--- src/rtl/interrupt_controller_if.sv ---
// Interrupt controller bus: device request lines, control-unit handshake and debug view.
// The controller takes the slave modport; the control-unit side takes master.
interface interrupt_controller_if #(
  parameter int InterruptsNum = 2
) ();
  logic [InterruptsNum-1:0] interrupt;
  logic                     GIE;
  logic                     MaskIn;
  logic [InterruptsNum-1:0] MaskData;
  logic                     IntAck;
  logic                     Iret;
  logic                     IntReq;
  logic [3:0]               IntId;
  logic [31:0]              IntVector;
  logic                     InService;
  logic [InterruptsNum-1:0] Pending;

  modport master (
    output interrupt, GIE, MaskIn, MaskData, IntAck, Iret,
    input  IntReq, IntId, IntVector, InService, Pending
  );

  modport slave (
    input  interrupt, GIE, MaskIn, MaskData, IntAck, Iret,
    output IntReq, IntId, IntVector, InService, Pending
  );
endinterface

--- src/rtl/interrupt_controller.sv ---
// Prioritised interrupt controller (lowest index wins) with request/ack/iret handshake.
// Define INT_EDGE_DETECT_EN for edge-latched pending bits; otherwise requests are level-sensitive.
module interrupt_controller #(
  parameter int          InterruptsNum = 2,
  parameter logic [31:0] VectorBase    = 32'h0000_0100
) (
  input  logic                   Clock,
  input  logic                   Reset,
  interrupt_controller_if.slave  bus
);

  typedef enum logic [1:0] {
    IDLE,
    REQ,
    SERVICE
  } state_e;

  state_e                   state_q, state_d;
  logic [InterruptsNum-1:0] mask_q;
  logic [InterruptsNum-1:0] pending;
  logic [InterruptsNum-1:0] eligible;
  logic                     any_eligible;
  logic                     ack_take;
  logic [3:0]               sel;
  logic [3:0]               int_id_q, int_id_d;
  logic                     int_req;
  logic                     in_service;

  assign eligible     = pending & mask_q & {InterruptsNum{bus.GIE}};
  assign any_eligible = |eligible;
  // An ack only counts while a winner still exists on that edge.
  assign ack_take     = (state_q == REQ) && bus.IntAck && any_eligible;

  // NOTE: every always_comb output gets a default first so no latch is inferred.
  always_comb begin
    sel = '0;
    for (int i = InterruptsNum - 1; i >= 0; i--) begin
      if (eligible[i]) sel = 4'(i);
    end
  end

  // NOTE: sequential state is updated with non-blocking assignments only.
  always_ff @(posedge Clock or negedge Reset) begin
    if (!Reset) begin
      mask_q <= '0;
    end else if (bus.MaskIn) begin
      mask_q <= bus.MaskData;
    end
  end

`ifdef INT_EDGE_DETECT_EN
  logic [InterruptsNum-1:0] pending_q, pending_d;
  logic [InterruptsNum-1:0] hist_q;
  logic [InterruptsNum-1:0] ack_clr;

  always_comb begin
    ack_clr = '0;
    for (int i = 0; i < InterruptsNum; i++) begin
      ack_clr[i] = ack_take && (sel == 4'(i));
    end
  end

  // A fresh rising edge on the ack edge re-arms the bit: set wins over clear.
  assign pending_d = (pending_q & ~ack_clr) | (bus.interrupt & ~hist_q);

  always_ff @(posedge Clock or negedge Reset) begin
    if (!Reset) begin
      pending_q <= '0;
      hist_q    <= '0;
    end else begin
      pending_q <= pending_d;
      hist_q    <= bus.interrupt;
    end
  end

  assign pending = pending_q;
`else
  assign pending = bus.interrupt;
`endif

  always_ff @(posedge Clock or negedge Reset) begin
    if (!Reset) begin
      state_q  <= IDLE;
      int_id_q <= '0;
    end else begin
      state_q  <= state_d;
      int_id_q <= int_id_d;
    end
  end

  always_comb begin
    state_d = state_q;
    unique case (state_q)
      IDLE:    if (any_eligible) state_d = REQ;
      REQ: begin
        if (!any_eligible)    state_d = IDLE;
        else if (bus.IntAck)  state_d = SERVICE;
      end
      SERVICE: if (bus.Iret) state_d = IDLE;
      default: state_d = IDLE;
    endcase
  end

  always_comb begin
    int_req    = (state_q == REQ);
    in_service = (state_q == SERVICE);
    int_id_d   = ack_take ? sel : int_id_q;
  end

  assign bus.IntReq    = int_req;
  assign bus.InService = in_service;
  assign bus.IntId     = int_id_q;
  assign bus.IntVector = VectorBase + {26'b0, int_id_q, 2'b00};
  assign bus.Pending   = pending;

endmodule

--- src/flat_wrapper.sv ---
// flat-port wrapper written by rule: the top's interface ports become plain ports
module interrupt_controller_flat 
#(
  parameter int          InterruptsNum = 2,
  parameter logic [31:0] VectorBase    = 32'h0000_0100
)
  (Clock, Reset, bus_interrupt, bus_GIE, bus_MaskIn, bus_MaskData, bus_IntAck, bus_Iret, bus_IntReq, bus_IntId, bus_IntVector, bus_InService, bus_Pending);
  interrupt_controller_if #(.InterruptsNum(InterruptsNum)) bus_i ();
  input  logic Clock;
  input  logic Reset;
  input wire logic [$bits(bus_i.interrupt)-1:0] bus_interrupt;
  input wire logic [$bits(bus_i.GIE)-1:0] bus_GIE;
  input wire logic [$bits(bus_i.MaskIn)-1:0] bus_MaskIn;
  input wire logic [$bits(bus_i.MaskData)-1:0] bus_MaskData;
  input wire logic [$bits(bus_i.IntAck)-1:0] bus_IntAck;
  input wire logic [$bits(bus_i.Iret)-1:0] bus_Iret;
  output wire logic [$bits(bus_i.IntReq)-1:0] bus_IntReq;
  output wire logic [$bits(bus_i.IntId)-1:0] bus_IntId;
  output wire logic [$bits(bus_i.IntVector)-1:0] bus_IntVector;
  output wire logic [$bits(bus_i.InService)-1:0] bus_InService;
  output wire logic [$bits(bus_i.Pending)-1:0] bus_Pending;
  assign bus_i.interrupt = bus_interrupt;
  assign bus_i.GIE = bus_GIE;
  assign bus_i.MaskIn = bus_MaskIn;
  assign bus_i.MaskData = bus_MaskData;
  assign bus_i.IntAck = bus_IntAck;
  assign bus_i.Iret = bus_Iret;
  assign bus_IntReq = bus_i.IntReq;
  assign bus_IntId = bus_i.IntId;
  assign bus_IntVector = bus_i.IntVector;
  assign bus_InService = bus_i.InService;
  assign bus_Pending = bus_i.Pending;
  interrupt_controller #(.InterruptsNum(InterruptsNum), .VectorBase(VectorBase)) u_core (.Clock(Clock), .Reset(Reset), .bus(bus_i));
endmodule
--- config.mk ---
export PLATFORM = ihp-sg13g2
export DESIGN_NAME = interrupt_controller_flat
export DESIGN_NICKNAME = d
export VERILOG_FILES = /design/src/rtl/interrupt_controller_if.sv /design/src/rtl/interrupt_controller.sv /design/src/flat_wrapper.sv
export SDC_FILE = /design/constraint.sdc
export NUM_CORES = 1
export LEC_CHECK = 0
export BUFFER_PORTS_ARGS = -buffer_cell sg13g2_buf_2
export CAP_MARGIN = 20
export CORE_AREA = 18 18 81 84
export DETAILED_ROUTE_END_ITERATION = 7
export DIE_AREA = 0 0 99 102
export HOLD_SLACK_MARGIN = 0.12
export PLACE_DENSITY = 0.52
export SLEW_MARGIN = 20
export SYNTH_ARGS = -nofsm -noshare
export SYNTH_HDL_FRONTEND = slang
export SYNTH_SLANG_ARGS = --single-unit
--- constraint.sdc ---
create_clock -name Clock -period 1.8 [get_ports Clock]
set_input_delay 0.09 -clock Clock [delete_from_list [all_inputs] [get_ports Clock]]
set_output_delay 0.09 -clock Clock [all_outputs]
set_load 0.005 [all_outputs]
==> results summary, run 1 <==
The worst setup margin is 1.04 ns. Clock-pin slew was measured on the worst setup and hold paths at 0.04 ns. The overall power came out at around 270 µW. In the final layout, the share of cells above drive strength 1 is a little over a quarter.

The data required time at the worst endpoint is 1.83 ns. In this run the post-CTS setup repair buffer count came out at 0. The placement-stage worst setup slack is 1.04 ns. The pre-antenna-repair detailed-routing pass consisted of 2 iterations. The data arrival time of the worst path came out at 0.79 ns. The actual slew at the worst max-slew pin came out at 0.134 ns.

Dividing the detail-routed via count by the number of cells gives ~3.3. The final wirelength is 1.74 mm. The highest layer touched by signal routing is Metal3. The number of max-cap violations came out at 0. The number of endpoints with negative hold slack in the final report is 0.

The post-route setup TNS came out at 0 ns. Buffers inserted during clock tree synthesis total 3. Ranked by total cell area, the synthesized netlist is headed by sg13g2_buf_1 38%, sg13g2_dfrbpq_1 35%, sg13g2_mux2_1 5.2%, sg13g2_nor4_2 3.1%, sg13g2_mux2_2 2.8%. 50 I/O pins were placed. Summed over all nets, wire length on Metal3 after detailed routing comes to 898 µm. The count of yosys warnings during synthesis is 1. STA classifies the critical path endpoint as a register. The global-route usage over all layers came out at 2.50%. The chip width came out at 99 µm. The normalized max-slew margin came out at 94.7%. The count of input and output buffers is 15. The maximum level of the CTS H-tree came out at 1. The count of unique library cells instantiated by Yosys is 16.

The post-layout utilization of the core came out at approximately a fifth. The total routed wire length on the Metal2 layer is 836 µm. The type of the worst setup path is reg2reg. The combined flip-flop and latch cell area came out at 245 µm². The average cell area after synthesis came out at 11.9 µm². At the end of the flow, the number of nets in the layout was 84. The clock latency at the later pin of the worst-skew pair came out at 0.14 ns.

Hold is met by around 0.14 ns. The final critical delay including setup and external delays came out at around 0.76 ns. The number of antenna diodes in the final layout is 0. The largest individual stage delay along the critical path comes from the cell sg13g2_dfrbpq_1. In this run the core area contains 17 standard-cell rows.

The mean routed wirelength per cell came out at approximately 24 µm. Counting every sink on the clock net gives 5. The routed layout has 243 vias. After floorplanning, the core was sized to cover 4010 µm². The top achievable clock speed came out at 1320 MHz.

The global-route wire length before repair is approximately 2.4 mm. The largest net degree at the start of global routing came out at 6. The length of routed Metal4 wiring came out at 0 µm. The class of the worst hold path is in2reg.

The initial antenna violation count was 0. The leakage power is 0.196 µW. The clock passes through at most 2 buffers. Sequential cells were found to cover 34.8% of the synthesized design area.

Between clock sinks in the finished design, the worst skew comes to 0.000290 ns. In this run the vertical extent of the chip is about 100 µm. The largest fanout of any net on the critical path came out at 3. The critical path goes through a22oi_1 -> nor4_2 -> mux2_1. Compared with the post-synthesis result, the final layout area differs by 18.8%. The delay of the slowest cell on the worst path is about 0.2 ns. The global placer's final weighted congestion came out at 0.545. For this floorplan the total number of well-tap instances is 0. The remaining global-route overflow is 0. The worst vdd rail ir drop came out at 0.00183 V. The cell count after synthesis came out at slightly below 60. STA classifies the critical path startpoint as a register. The power per unit of standard cell area came out at 317 nW/µm². The number of setup violations in the final report came out at 0. Once the floorplan was initialized, standard cells occupied 17.6% of the core.

The post-detailed-route DRC marker count is 0. Setup repair after global routing left no endpoint under its margin. TritonCTS built the clock tree. Once detail routing completed, the nets flagged for antenna violations numbered 0. The number of global-route vias before repair is 286. The die area came out at 10,100 µm². Of all cell types, the one taking the most synthesized area is sg13g2_buf_1. The quantity of hold-fixing buffers added after cts is 0.

The first-iteration detailed-routing DRC count is 10. The max-slew violation total from the final report came out at 0. The fraction of synthesized cell area taken by the top area cell type is about two fifths. The number of resized instances in the post-cts repair step is 0. The multi-input combinational cells in the finished layout cover a total of 171 µm². The filler cells instantiated in the layout total between 300 and 400. The flow ran to the end, and the final reports show no timing, DRC or antenna violations. The number of max-fanout violations in the final report was 0. Dividing the final minimum period by the clock period gives a little over two fifths. The count of state elements after synthesis is 5. The cell area after synthesis is 704 µm².

The tree is rooted in a sg13g2_buf_2.
-- report_power, final --
group / internal, µW / switching (µW) / total [µW]
registers: 160 / 4.41 / 165
clock network: 34.3 / 28.3 / 62.8
logic: 17.1 / 20.7 / 37.8
-- cell usage after synthesis, drive strengths merged --
cell and instances:
nand2 1, nand3 1, nor2b 2, tiehi 1
tielo 1, nor4 2, a22oi 1, mux2 3
dfrbpq 5, inv 1, and2 1, a21oi 1
nand2b 2, buf 37
-- cell type report --
class	instances	share of cell area (%)
clock buffer	3	3.25
clock inverter	1	0.651
tie	34	29.5
multi-input combinational	14	20.4
timing repair buffer	15	16.3
inverter	1	0.651
sequential	5	29.3
-- sequential cells by signal (all words and copies together), names as in the netlist --
| register | flops |
|---|---|
| u_core.state_q | 2 |
| u_core.mask_q | 2 |
| u_core.bus.IntId | 1 |
-- cells by family (layout without fill, tap and decap cells) --
logic type | Yosys count | in the layout | synth area share [%]
other | 2 | 34 | 2.06
multiplexers | 3 | 3 | 7.99
flip-flops | 5 | 5 | 34.8
AO/OA/AOI/OAI | 2 | 2 | 2.83
AND/OR/NAND/NOR | 9 | 9 | 13.4
buffers and inverters | 38 | 20 | 38.9
-- cell usage in the layout, fill, tap and decap left out, types with 2 or more instances in the layout --
master	n
sg13g2_buf_2	18
sg13g2_dfrbpq_1	5
sg13g2_inv_1	2
sg13g2_mux2_1	2
sg13g2_nand2b_1	2
sg13g2_nor2b_1	2
sg13g2_tielo	33
-- path summary, 6_finish.rpt --
check / startpoint / endpoint / slack, ns / cells after the start
max in group asynchronous: Reset / u_core.bus.IntId[0] / 1.62 / 1
worst min-delay path: bus_GIE / u_core.state_q[0] / 0.14 / 3
worst min register to register: u_core.state_q[1] / u_core.state_q[0] / 0.31 / 1
worst max register to register: u_core.mask_q[0] / u_core.bus.IntId[0] / 1.04 / 3
worst max-delay path: u_core.mask_q[0] / u_core.bus.IntId[0] / 1.04 / 3
min in group asynchronous: Reset / u_core.mask_q[0] / 0.16 / 1
-- layer usage --
layer   up-vias  GRT usage, %
Metal1      146             -
Metal2       97          5.22
Metal3        0          4.79
Metal4        0             0
Metal5        -             0
-- critical path, delay by kind of cell, from the launching register on --
family,cells,cell delay [ns]
flops,1,0.20
compound gates,1,0.11
mux,1,0.18
simple gates,1,0.16
-- per-stage QoR --
step | instance area [µm²] | cells
after floorplan | 936 | 91
after global placement | 804 | 69
after detailed placement | 804 | 69
after CTS | 836 | 73
after global routing | 836 | 73
final | 836 | 73
Power figures use the tool's default switching activity.
==> run 2: changes to the inputs <==
--- a/config.mk
+++ b/config.mk
@@ -5,13 +5,14 @@
 export SDC_FILE = /design/constraint.sdc
 export NUM_CORES = 1
 export LEC_CHECK = 0
+export ABC_AREA = 1
 export BUFFER_PORTS_ARGS = -buffer_cell sg13g2_buf_2
 export CAP_MARGIN = 20
 export CORE_AREA = 18 18 81 84
 export DETAILED_ROUTE_END_ITERATION = 7
 export DIE_AREA = 0 0 99 102
 export HOLD_SLACK_MARGIN = 0.12
-export PLACE_DENSITY = 0.52
+export PLACE_DENSITY = 0.53
 export SLEW_MARGIN = 20
 export SYNTH_ARGS = -nofsm -noshare
 export SYNTH_HDL_FRONTEND = slang
==> constraint.sdc (replaced) <==
create_clock -name Clock -period 0.8 [get_ports Clock]
set_input_delay 0.04 -clock Clock [delete_from_list [all_inputs] [get_ports Clock]]
set_output_delay 0.04 -clock Clock [all_outputs]
set_load 0.005 [all_outputs]
==> run 2 against run 1 <==
Sequential share of layout area shrank 3.6 points. Fmax grew 8.8%. Cell count grew 15%. Combinational power grew to 6.1 times the previous value. Critical path depth grew 2. Utilization grew 2.9 points. Sequential cell count is the same. Cell area grew 14%. Clock power grew 120%.
==> results summary, run 2 <==
The flow ran to the end, and the final reports show no timing, DRC or antenna violations. The worst setup margin came out at 0.102 ns (-0.939 ns). The top achievable clock speed was 1430 MHz (+8.8%). Sorting the synthesized cells by area gives the leading types as sg13g2_buf_1 37%, sg13g2_dfrbpq_1 34%, sg13g2_mux2_1 5.0%, sg13g2_nand3_1 5.0%, sg13g2_nand2_1 4.0%. The data arrival time of the worst path came out at 0.73 ns (-0.06 ns).

The maximum level of the CTS H-tree came out at 1 (unchanged). The sequential group share of total power is 54.8% (-7.3 points). The delay of the slowest cell on the worst path came out at 0.19 ns (about the same). The number of endpoints with negative hold slack in the final report came to 0 (unchanged). The post-detailed-route DRC marker count came out at 0 (unchanged). The buffer levels on the longest clock path is 2 (unchanged). The most frequent standard cell in the layout excluding fill and tap cells is sg13g2_tielo. The number of global-route vias before repair is 337 (+18%). The placeable core region is 4010 µm² (unchanged). By instance count, the leading cell after synthesis is sg13g2_buf_1. The average cell area after synthesis was 11.3 µm² (-5.4%). The total routed wire length on the Metal2 layer came to 1.05 mm (+25%). The placement-stage worst setup slack came out at 0.104 ns (-0.939 ns).

The switching component of the power came out at 199 µW (+270%). The count of yosys warnings during synthesis is 1 (unchanged). The hold path depth is 5 (+2). The final critical delay including setup and external delays came out at 0.698 ns (-0.0611 ns). The area of the multi-input gates is 183 µm² (+7.4%). The row count was 17 (unchanged).

In this run the critical register-to-register path is launched from u_core.mask_q[0]. The post-route setup TNS is 0 ns (unchanged). The switching fraction of total power came out at 24.4% (+4.3 points).

The end of the critical path is u_core.bus.IntId[0]. The worst register-to-register path ends at u_core.bus.IntId[0]. The combined flip-flop and latch cell area is 245 µm² (unchanged). The data required time at the worst endpoint came to 0.83 ns (-1.00 ns).

The inserted tap cell count was 0 (unchanged). The max-slew violation total from the final report came out at 0 (unchanged). The length of routed Metal4 wiring is 0 µm (unchanged). The actual slew at the worst max-slew pin is 0.135 ns (+0.00134 ns).

The final net count came out at 95 (+13%). The count of input and output buffers came out at 15 (unchanged). The number of setup violations in the final report came out at 0 (unchanged). The biggest area contributor in the post-synthesis netlist is sg13g2_buf_1. The number of resized instances in the post-cts repair step was 0 (unchanged). The total buffers and inverters traversed by the critical path came to 0 (unchanged). The number of nets still failing antenna checks after routing came to 0 (unchanged). The half-perimeter wire length of the detailed placement result is 1.64 mm. After synthesis, the most frequently instantiated cells are 37 x sg13g2_buf_1, 5 x sg13g2_dfrbpq_1, 4 x sg13g2_nand2_1, 4 x sg13g2_nand3_1. The cell count after synthesis is 64 (+8.5%). The length in cells of the worst reg-to-reg path came out at 5 (+2). The worst clock skew came out at 0.00434 ns (+0.00405 ns).

TritonCTS built the clock tree. Among all flip-flop cells after synthesis, the most frequent one is sg13g2_dfrbpq_1. The global-route usage over all layers was 2.60% (+0.094 points). The final-layout fill cell count came out at 299 (-2.6%).

In the layout the commonest cells are 33 x sg13g2_tielo, 18 x sg13g2_buf_2, 6 x sg13g2_dlygate4sd3_1. The internal power contribution was 616 µW (+190%). The global placer's final weighted congestion was 0.567 (+4.0%). The count of pins on the block boundary is 50 (unchanged). The clock power share came out at 17.1% (-6.6 points). The share of the yosys chip area belonging to registers came out at 33.9% (-0.88 points). The largest net degree at the start of global routing came to 6 (unchanged). The remaining global-route overflow is 0 (unchanged). The height of the chip is 102 µm (unchanged). The chip width came out at 99 µm (unchanged).

The global-route wire length before repair is 2.55 mm (+7.6%). The count of state elements after synthesis is 5 (unchanged). The normalized max-slew margin came out at 94.6% (about the same). The power per unit of standard cell area was 856 nW/µm² (+170%).

The mean routed wirelength per cell came to 22.8 µm (-4.1%). The detailed-routed wire length on Metal3 came out at 869 µm (-3.2%). The reg2reg setup slack came to 0.10 ns (-0.94 ns). The final wirelength came to 1.91 mm (+10%). The min-delay analysis places its worst path in the category in2reg. The category of the worst setup path launch point is a register. The total number of vias came out at 284 (+17%). The number of max-cap violations is 0 (unchanged). The number of max-fanout violations in the final report was 0 (unchanged).

The critical path starts at u_core.mask_q[0]. The clock latency at the later pin of the worst-skew pair came to 0.14 ns (about the same). The instance count on the critical path came out at 5 (+2). The signal on the critical path passes through nand3_1 -> nand2_2 -> nand3_1 -> nand2_1 -> nand2_1. Setup repair after global routing left no endpoint under its margin.

The sink count of the clock tree is 5 (unchanged). The family with the most delay on the worst path is simple AND/OR/NAND/NOR gates. The critical path is of the reg2reg type. The proportion of layout cells with a drive suffix above 1 is 23.8% (-3.6 points).

On the critical path, the stage with the largest delay is an instance of sg13g2_dfrbpq_1. The die area is 10,100 µm² (unchanged). The via count normalized by instance count came out at 3.38 (+1.6%). The worst vdd rail ir drop is 0.00313 V (+71%).

The clock transition at the register clock pins on the worst setup and hold paths after CTS is 0.04 ns (about the same). The relative area change from synthesis to final layout is 31.9%. The buffer count from post-CTS setup fixing is 0 (unchanged). The number of buffers inserted during clock tree synthesis came to 3 (unchanged). The leakage power is 0.191 µW (-2.6%). The effective utilization at floorplan is 18.0% (+0.45 points). The number of antenna cells inserted came out at 0 (unchanged).

The quantity of hold-fixing buffers added after cts came out at 6 (+6). The initial antenna violation count is 0 (unchanged). The fraction of synthesized cell area taken by the top area cell type came out at 37.2% (-0.96 points).

The first-iteration detailed-routing DRC count is 5 (-5). The cell sitting at the root of the clock tree is a sg13g2_buf_2. The start point of the worst min-delay path is bus_GIE. Routed signal wires occupy layers up through Metal3. The share of the cycle needed by the critical path after routing is 87.3% (+45 points). The count of unique library cells instantiated by Yosys is 16 (unchanged). The largest fanout of any net on the critical path is 3 (unchanged). STA classifies the critical path endpoint as a register. The number of search-and-repair iterations in the first detailed-routing pass came out at 2 (unchanged).

The combinational share of power was 28.0% (+14 points). The cell area after synthesis is 722 µm² (+2.6%).
==> run 2: cell count changes after synthesis, sizes merged <==
cell    previous run  this run
nand2b             2         1
nor4               2         0
nand3b             0         1
a21oi              1         0
nand4              0         1
mux2               3         2
and2               1         0
nand2              1         5
inv                1         2
a22oi              1         0
nor2               0         1
nand3              1         4
o21ai              0         1
==> run 2: cell type report <==
class	count	share of cell area [%]
Inverter	2	1.14
Tie cell	34	25.9
Clock inverter	1	0.571
Timing Repair Buffer	21	24.6
Multi-Input combinational cell	18	19.2
Clock buffer	3	2.86
Sequential cell	5	25.7
==> run 2: worst min path at each step <==
stage	end	slack (ns)
finish	u_core.bus.IntId[0]	0.18
global route	u_core.bus.IntId[0]	0.22
CTS	u_core.bus.IntId[0]	0.18
detailed placement	bus_Pending[0]	0.22
global placement	bus_Pending[1]	0.21
floorplan	bus_Pending[0]	0.13
==> run 2: cells by family after synthesis <==
logic type	share of synthesized area [%]
other	2.01
DFF	33.9
AOI/OAI and AO/OA	1.26
and+or+nand+nor	19.1
buffers and inverters	38.7
muxes	5.03
==> run 2: tightest hold or removal path: stages <==
cell	delay, ns
sg13g2_buf_2	0.06
sg13g2_nand3_1	0.07
sg13g2_inv_1	0.04
sg13g2_nand4_1	0.04
sg13g2_nand2_1	0.05
==> run 2: power groups by stage <==
stage | logic (µW) | registers (µW) | clock network, µW
after floorplan | 152 | 444 | 0
after global placement | 202 | 449 | 0
after detailed placement | 206 | 451 | 0
after CTS | 228 | 448 | 144
after global routing | 260 | 451 | 160
final | 229 | 447 | 139
==> run 2: per-stage QoR <==
step | total power, µW | instance area [µm²] | hold WS (ns) | util, % | std cells
final | 815 | 953 | 0.183 | 23.8 | 84
after detailed placement | 657 | 822 | 0.218 | 20.5 | 74
after global placement | 651 | 822 | 0.210 | 20.5 | 74
after CTS | 820 | 953 | 0.184 | 23.8 | 84
after floorplan | 597 | 954 | 0.133 | - | 96
after global routing | 871 | 953 | 0.221 | 23.8 | 84
==> run 2: layer usage <==
layer   up-vias  GRT usage, %
Metal5        -             0
Metal4        0             0
Metal3        0          4.72
Metal2      113          5.74
Metal1      171             -
==> run 3: changes to the inputs <==
--- a/config.mk
+++ b/config.mk
@@ -5,14 +5,13 @@
 export SDC_FILE = /design/constraint.sdc
 export NUM_CORES = 1
 export LEC_CHECK = 0
-export ABC_AREA = 1
 export BUFFER_PORTS_ARGS = -buffer_cell sg13g2_buf_2
 export CAP_MARGIN = 20
 export CORE_AREA = 18 18 81 84
 export DETAILED_ROUTE_END_ITERATION = 7
 export DIE_AREA = 0 0 99 102
 export HOLD_SLACK_MARGIN = 0.12
-export PLACE_DENSITY = 0.53
+export PLACE_DENSITY = 0.52
 export SLEW_MARGIN = 20
 export SYNTH_ARGS = -nofsm -noshare
 export SYNTH_HDL_FRONTEND = slang
==> run 3 against run 2 <==
Cell area decreased by 0.19%. First-iteration DRC count grew 100%. Sequential share of layout area about the same. Clock power is essentially flat. Hold slack lost 0.029 ns. Register-to-register slack lost 0.04 ns. Sequential cell count did not move. Combinational power decreased by 54%. Fmax fell by 5.1%. Global-route usage is essentially flat. Largest power group unchanged.
==> results summary, run 3 (synthesis results as in run 1) <==
The run finished with clean final reports. The row count was 17 (unchanged). The final net count is 91 (-4.2%).

The buffer levels on the longest clock path is 2 (unchanged). The top achievable clock speed came to 1360 MHz (-5.1%). The library cells used most frequently in the layout, excluding fill and tap cells, are 33 x sg13g2_tielo, 18 x sg13g2_buf_2, 7 x sg13g2_dlygate4sd3_1. The mean routed wirelength per cell came out at 22.7 µm (-0.21%). The sink count of the clock tree came out at 5 (unchanged). The worst vdd rail ir drop came out at 0.00411 V (+31%). The remaining global-route overflow is 0 (unchanged). The reg2reg setup slack is 0.06 ns (-0.04 ns). In this run the worst hold path is classified as in2reg. The buffer count from post-CTS setup fixing came out at 0 (unchanged). The relative area change from synthesis to final layout came out at 35.1%. The global-route usage over all layers is 2.63% (+0.031 points).

The final critical delay including setup and external delays was 0.736 ns (+0.0374 ns). TritonCTS built the clock tree. The global placer's final weighted congestion is 0.545 (-3.8%). The effective utilization at floorplan came out at 17.6% (-0.45 points). The number of search-and-repair iterations in the first detailed-routing pass was 3 (+1). The largest net degree at the start of global routing is 6 (unchanged). The post-detailed-route DRC marker count is 0 (unchanged).

The number of resized instances in the post-cts repair step was 0 (unchanged). The first-iteration detailed-routing DRC count came to 10 (+5). The number of antenna cells inserted was 0 (unchanged).

The worst setup margin is 0.0644 ns (-0.0374 ns). The Metal3 usage in global routing came out at 4.76% (+0.037 points). The element type at the critical path end is a register. The instance count on the critical path came to 3 (-2). The post-route setup TNS came out at 0 ns (unchanged). The die area was 10,100 µm² (unchanged). CTS placed an instance of sg13g2_buf_2 at the clock tree root. The number of setup violations in the final report is 0 (unchanged). The initial antenna violation count came out at 0 (unchanged). The internal power contribution came to 495 µW (-20%). The proportion of layout cells with a drive suffix above 1 is 25.0% (+1.2 points).

The library cell used most frequently in the layout, excluding fill and tap cells, is sg13g2_tielo. The hold slack is 0.154 ns (-0.0291 ns). The clock latency at the later pin of the worst-skew pair came out at 0.14 ns (about the same). The total buffers and inverters traversed by the critical path came out at 0 (unchanged). The number of max-cap violations is 0 (unchanged). The worst register-to-register path ends at u_core.bus.IntId[0].

The count of pins on the block boundary came out at 50 (unchanged). The data arrival time of the worst path came out at 0.76 ns (+0.03 ns). The clock transition at the register clock pins on the worst setup and hold paths after CTS came out at 0.04 ns (about the same). The normalized max-slew margin is 94.6% (about the same). The switching component of the power came to 123 µW (-38%). The final wirelength came to 1.82 mm (-5.0%). In this run the worst setup path begins at u_core.state_q[0]. The via count normalized by instance count is 3.36 (-0.55%).

In this run the most used layer during global routing was Metal2. The number of nets still failing antenna checks after routing is 0 (unchanged). The total routed wire length on the Metal2 layer is 920 µm (-12%).

The height of the chip is 102 µm (unchanged). The placement-stage worst setup slack is 0.0425 ns (-0.0612 ns). The sequential group share of total power is 60.0% (+5.2 points). The worst setup path is launched from a register.

The length of routed Metal4 wiring was 0 µm (unchanged). The most critical setup path has its endpoint at u_core.bus.IntId[0]. The detailed-routed wire length on Metal3 came out at 898 µm (+3.3%). The worst setup path is of the reg2reg kind. The share of the cycle needed by the critical path after routing came out at 91.9% (+4.7 points). The power per unit of standard cell area is 650 nW/µm² (-24%). Setup repair after global routing left no endpoint under its margin.

The placeable core region is 4010 µm² (unchanged). The number of endpoints with negative hold slack in the final report is 0 (unchanged). On the critical path, the stage with the largest delay is an instance of sg13g2_dfrbpq_1. The critical path goes through nand2_1 -> nor4_2 -> mux2_1. In this run the most critical hold path is launched from bus_IntAck. The maximum level of the CTS H-tree came out at 1 (unchanged). The clock power share is 22.8% (+5.7 points).

The combinational share of power came out at 17.2% (-11 points). The hold path depth is 4 (-1). The fraction of Metal2 tracks used by global routing is 5.83% (+0.094 points). The global-route wire length before repair came out at 2.53 mm (-0.82%). The global routing Metal4 resource utilization was 0% (unchanged). The worst clock skew came out at 0.000216 ns (-0.00412 ns). The overall power came out at 618 µW (-24%). The count of input and output buffers came out at 15 (unchanged).

The leakage power is 0.192 µW (+0.38%). The chip width was 99 µm (unchanged). The worst register-to-register path begins at u_core.state_q[0]. The largest fanout of any net on the critical path is 4 (+1). The number of global-route vias before repair came to 312 (-7.4%).

The switching fraction of total power is 19.9% (-4.6 points). The delay of the slowest cell on the worst path came out at 0.20 ns (about the same). The data required time at the worst endpoint is 0.83 ns (about the same). The post-layout utilization of the core came out at 23.7% (-0.045 points). The family with the most delay on the worst path is simple AND/OR/NAND/NOR gates. The length in cells of the worst reg-to-reg path was 3 (-2).

The max-slew violation total from the final report is 0 (unchanged). The number of buffers inserted during clock tree synthesis came out at 3 (unchanged). The total number of vias came to 269 (-5.3%).

The actual slew at the worst max-slew pin came to 0.136 ns (+0.000862 ns). The number of max-fanout violations in the final report came to 0 (unchanged). The inserted tap cell count is 0 (unchanged).
[run 3: worst min path at each step]
stage / endpoint
floorplan: bus_Pending[0]
global placement: bus_Pending[0]
global route: u_core.bus.IntId[0]
CTS: u_core.state_q[1]
finish: u_core.state_q[1]
detailed placement: bus_Pending[1]
[run 3: cell type report]
cell class | count | area [µm²]
Fill cell | 297 | 3060
Timing Repair Buffer | 22 | 250
Tie cell | 34 | 247
Sequential cell | 5 | 245
Multi-Input combinational cell | 14 | 171
Clock buffer | 3 | 27.2
Clock inverter | 1 | 5.44
Inverter | 1 | 5.44
[run 3: per-stage QoR]
step	instance area [µm²]	cells
4_1_cts	951	80
6_report	951	80
2_1_floorplan	936	91
5_1_grt	951	80
3_3_place_gp	804	69
3_5_place_dp	804	69
[run 3: timing repair]
action	4_1_cts	5_1_grt
hold buffers	7	0
endpoints found under the setup margin	0	1
endpoints found under the hold margin	9	0
[run 3: power groups by stage]
stage                     logic, µW  registers (µW)  clock network [µW]
after floorplan                75.7             372                   0
after global placement         77.7             374                   0
after CTS                      98.2             371                 148
final                           106             371                 141
after global routing            120             372                 169
after detailed placement       77.6             375                   0
[run 3: metal layers]
metal   part of all wire [%]  vias to the layer above
Metal5                     0                        -
Metal4                     0                        0
Metal3                    49                        0
Metal2                    51                      109
Metal1                     -                      160
[run 3: worst min-delay path: stages]
cell	delay [ns]
sg13g2_buf_2	0.06
sg13g2_nand2_1	0.05
sg13g2_nor4_2	0.05
sg13g2_nand2b_1	0.07
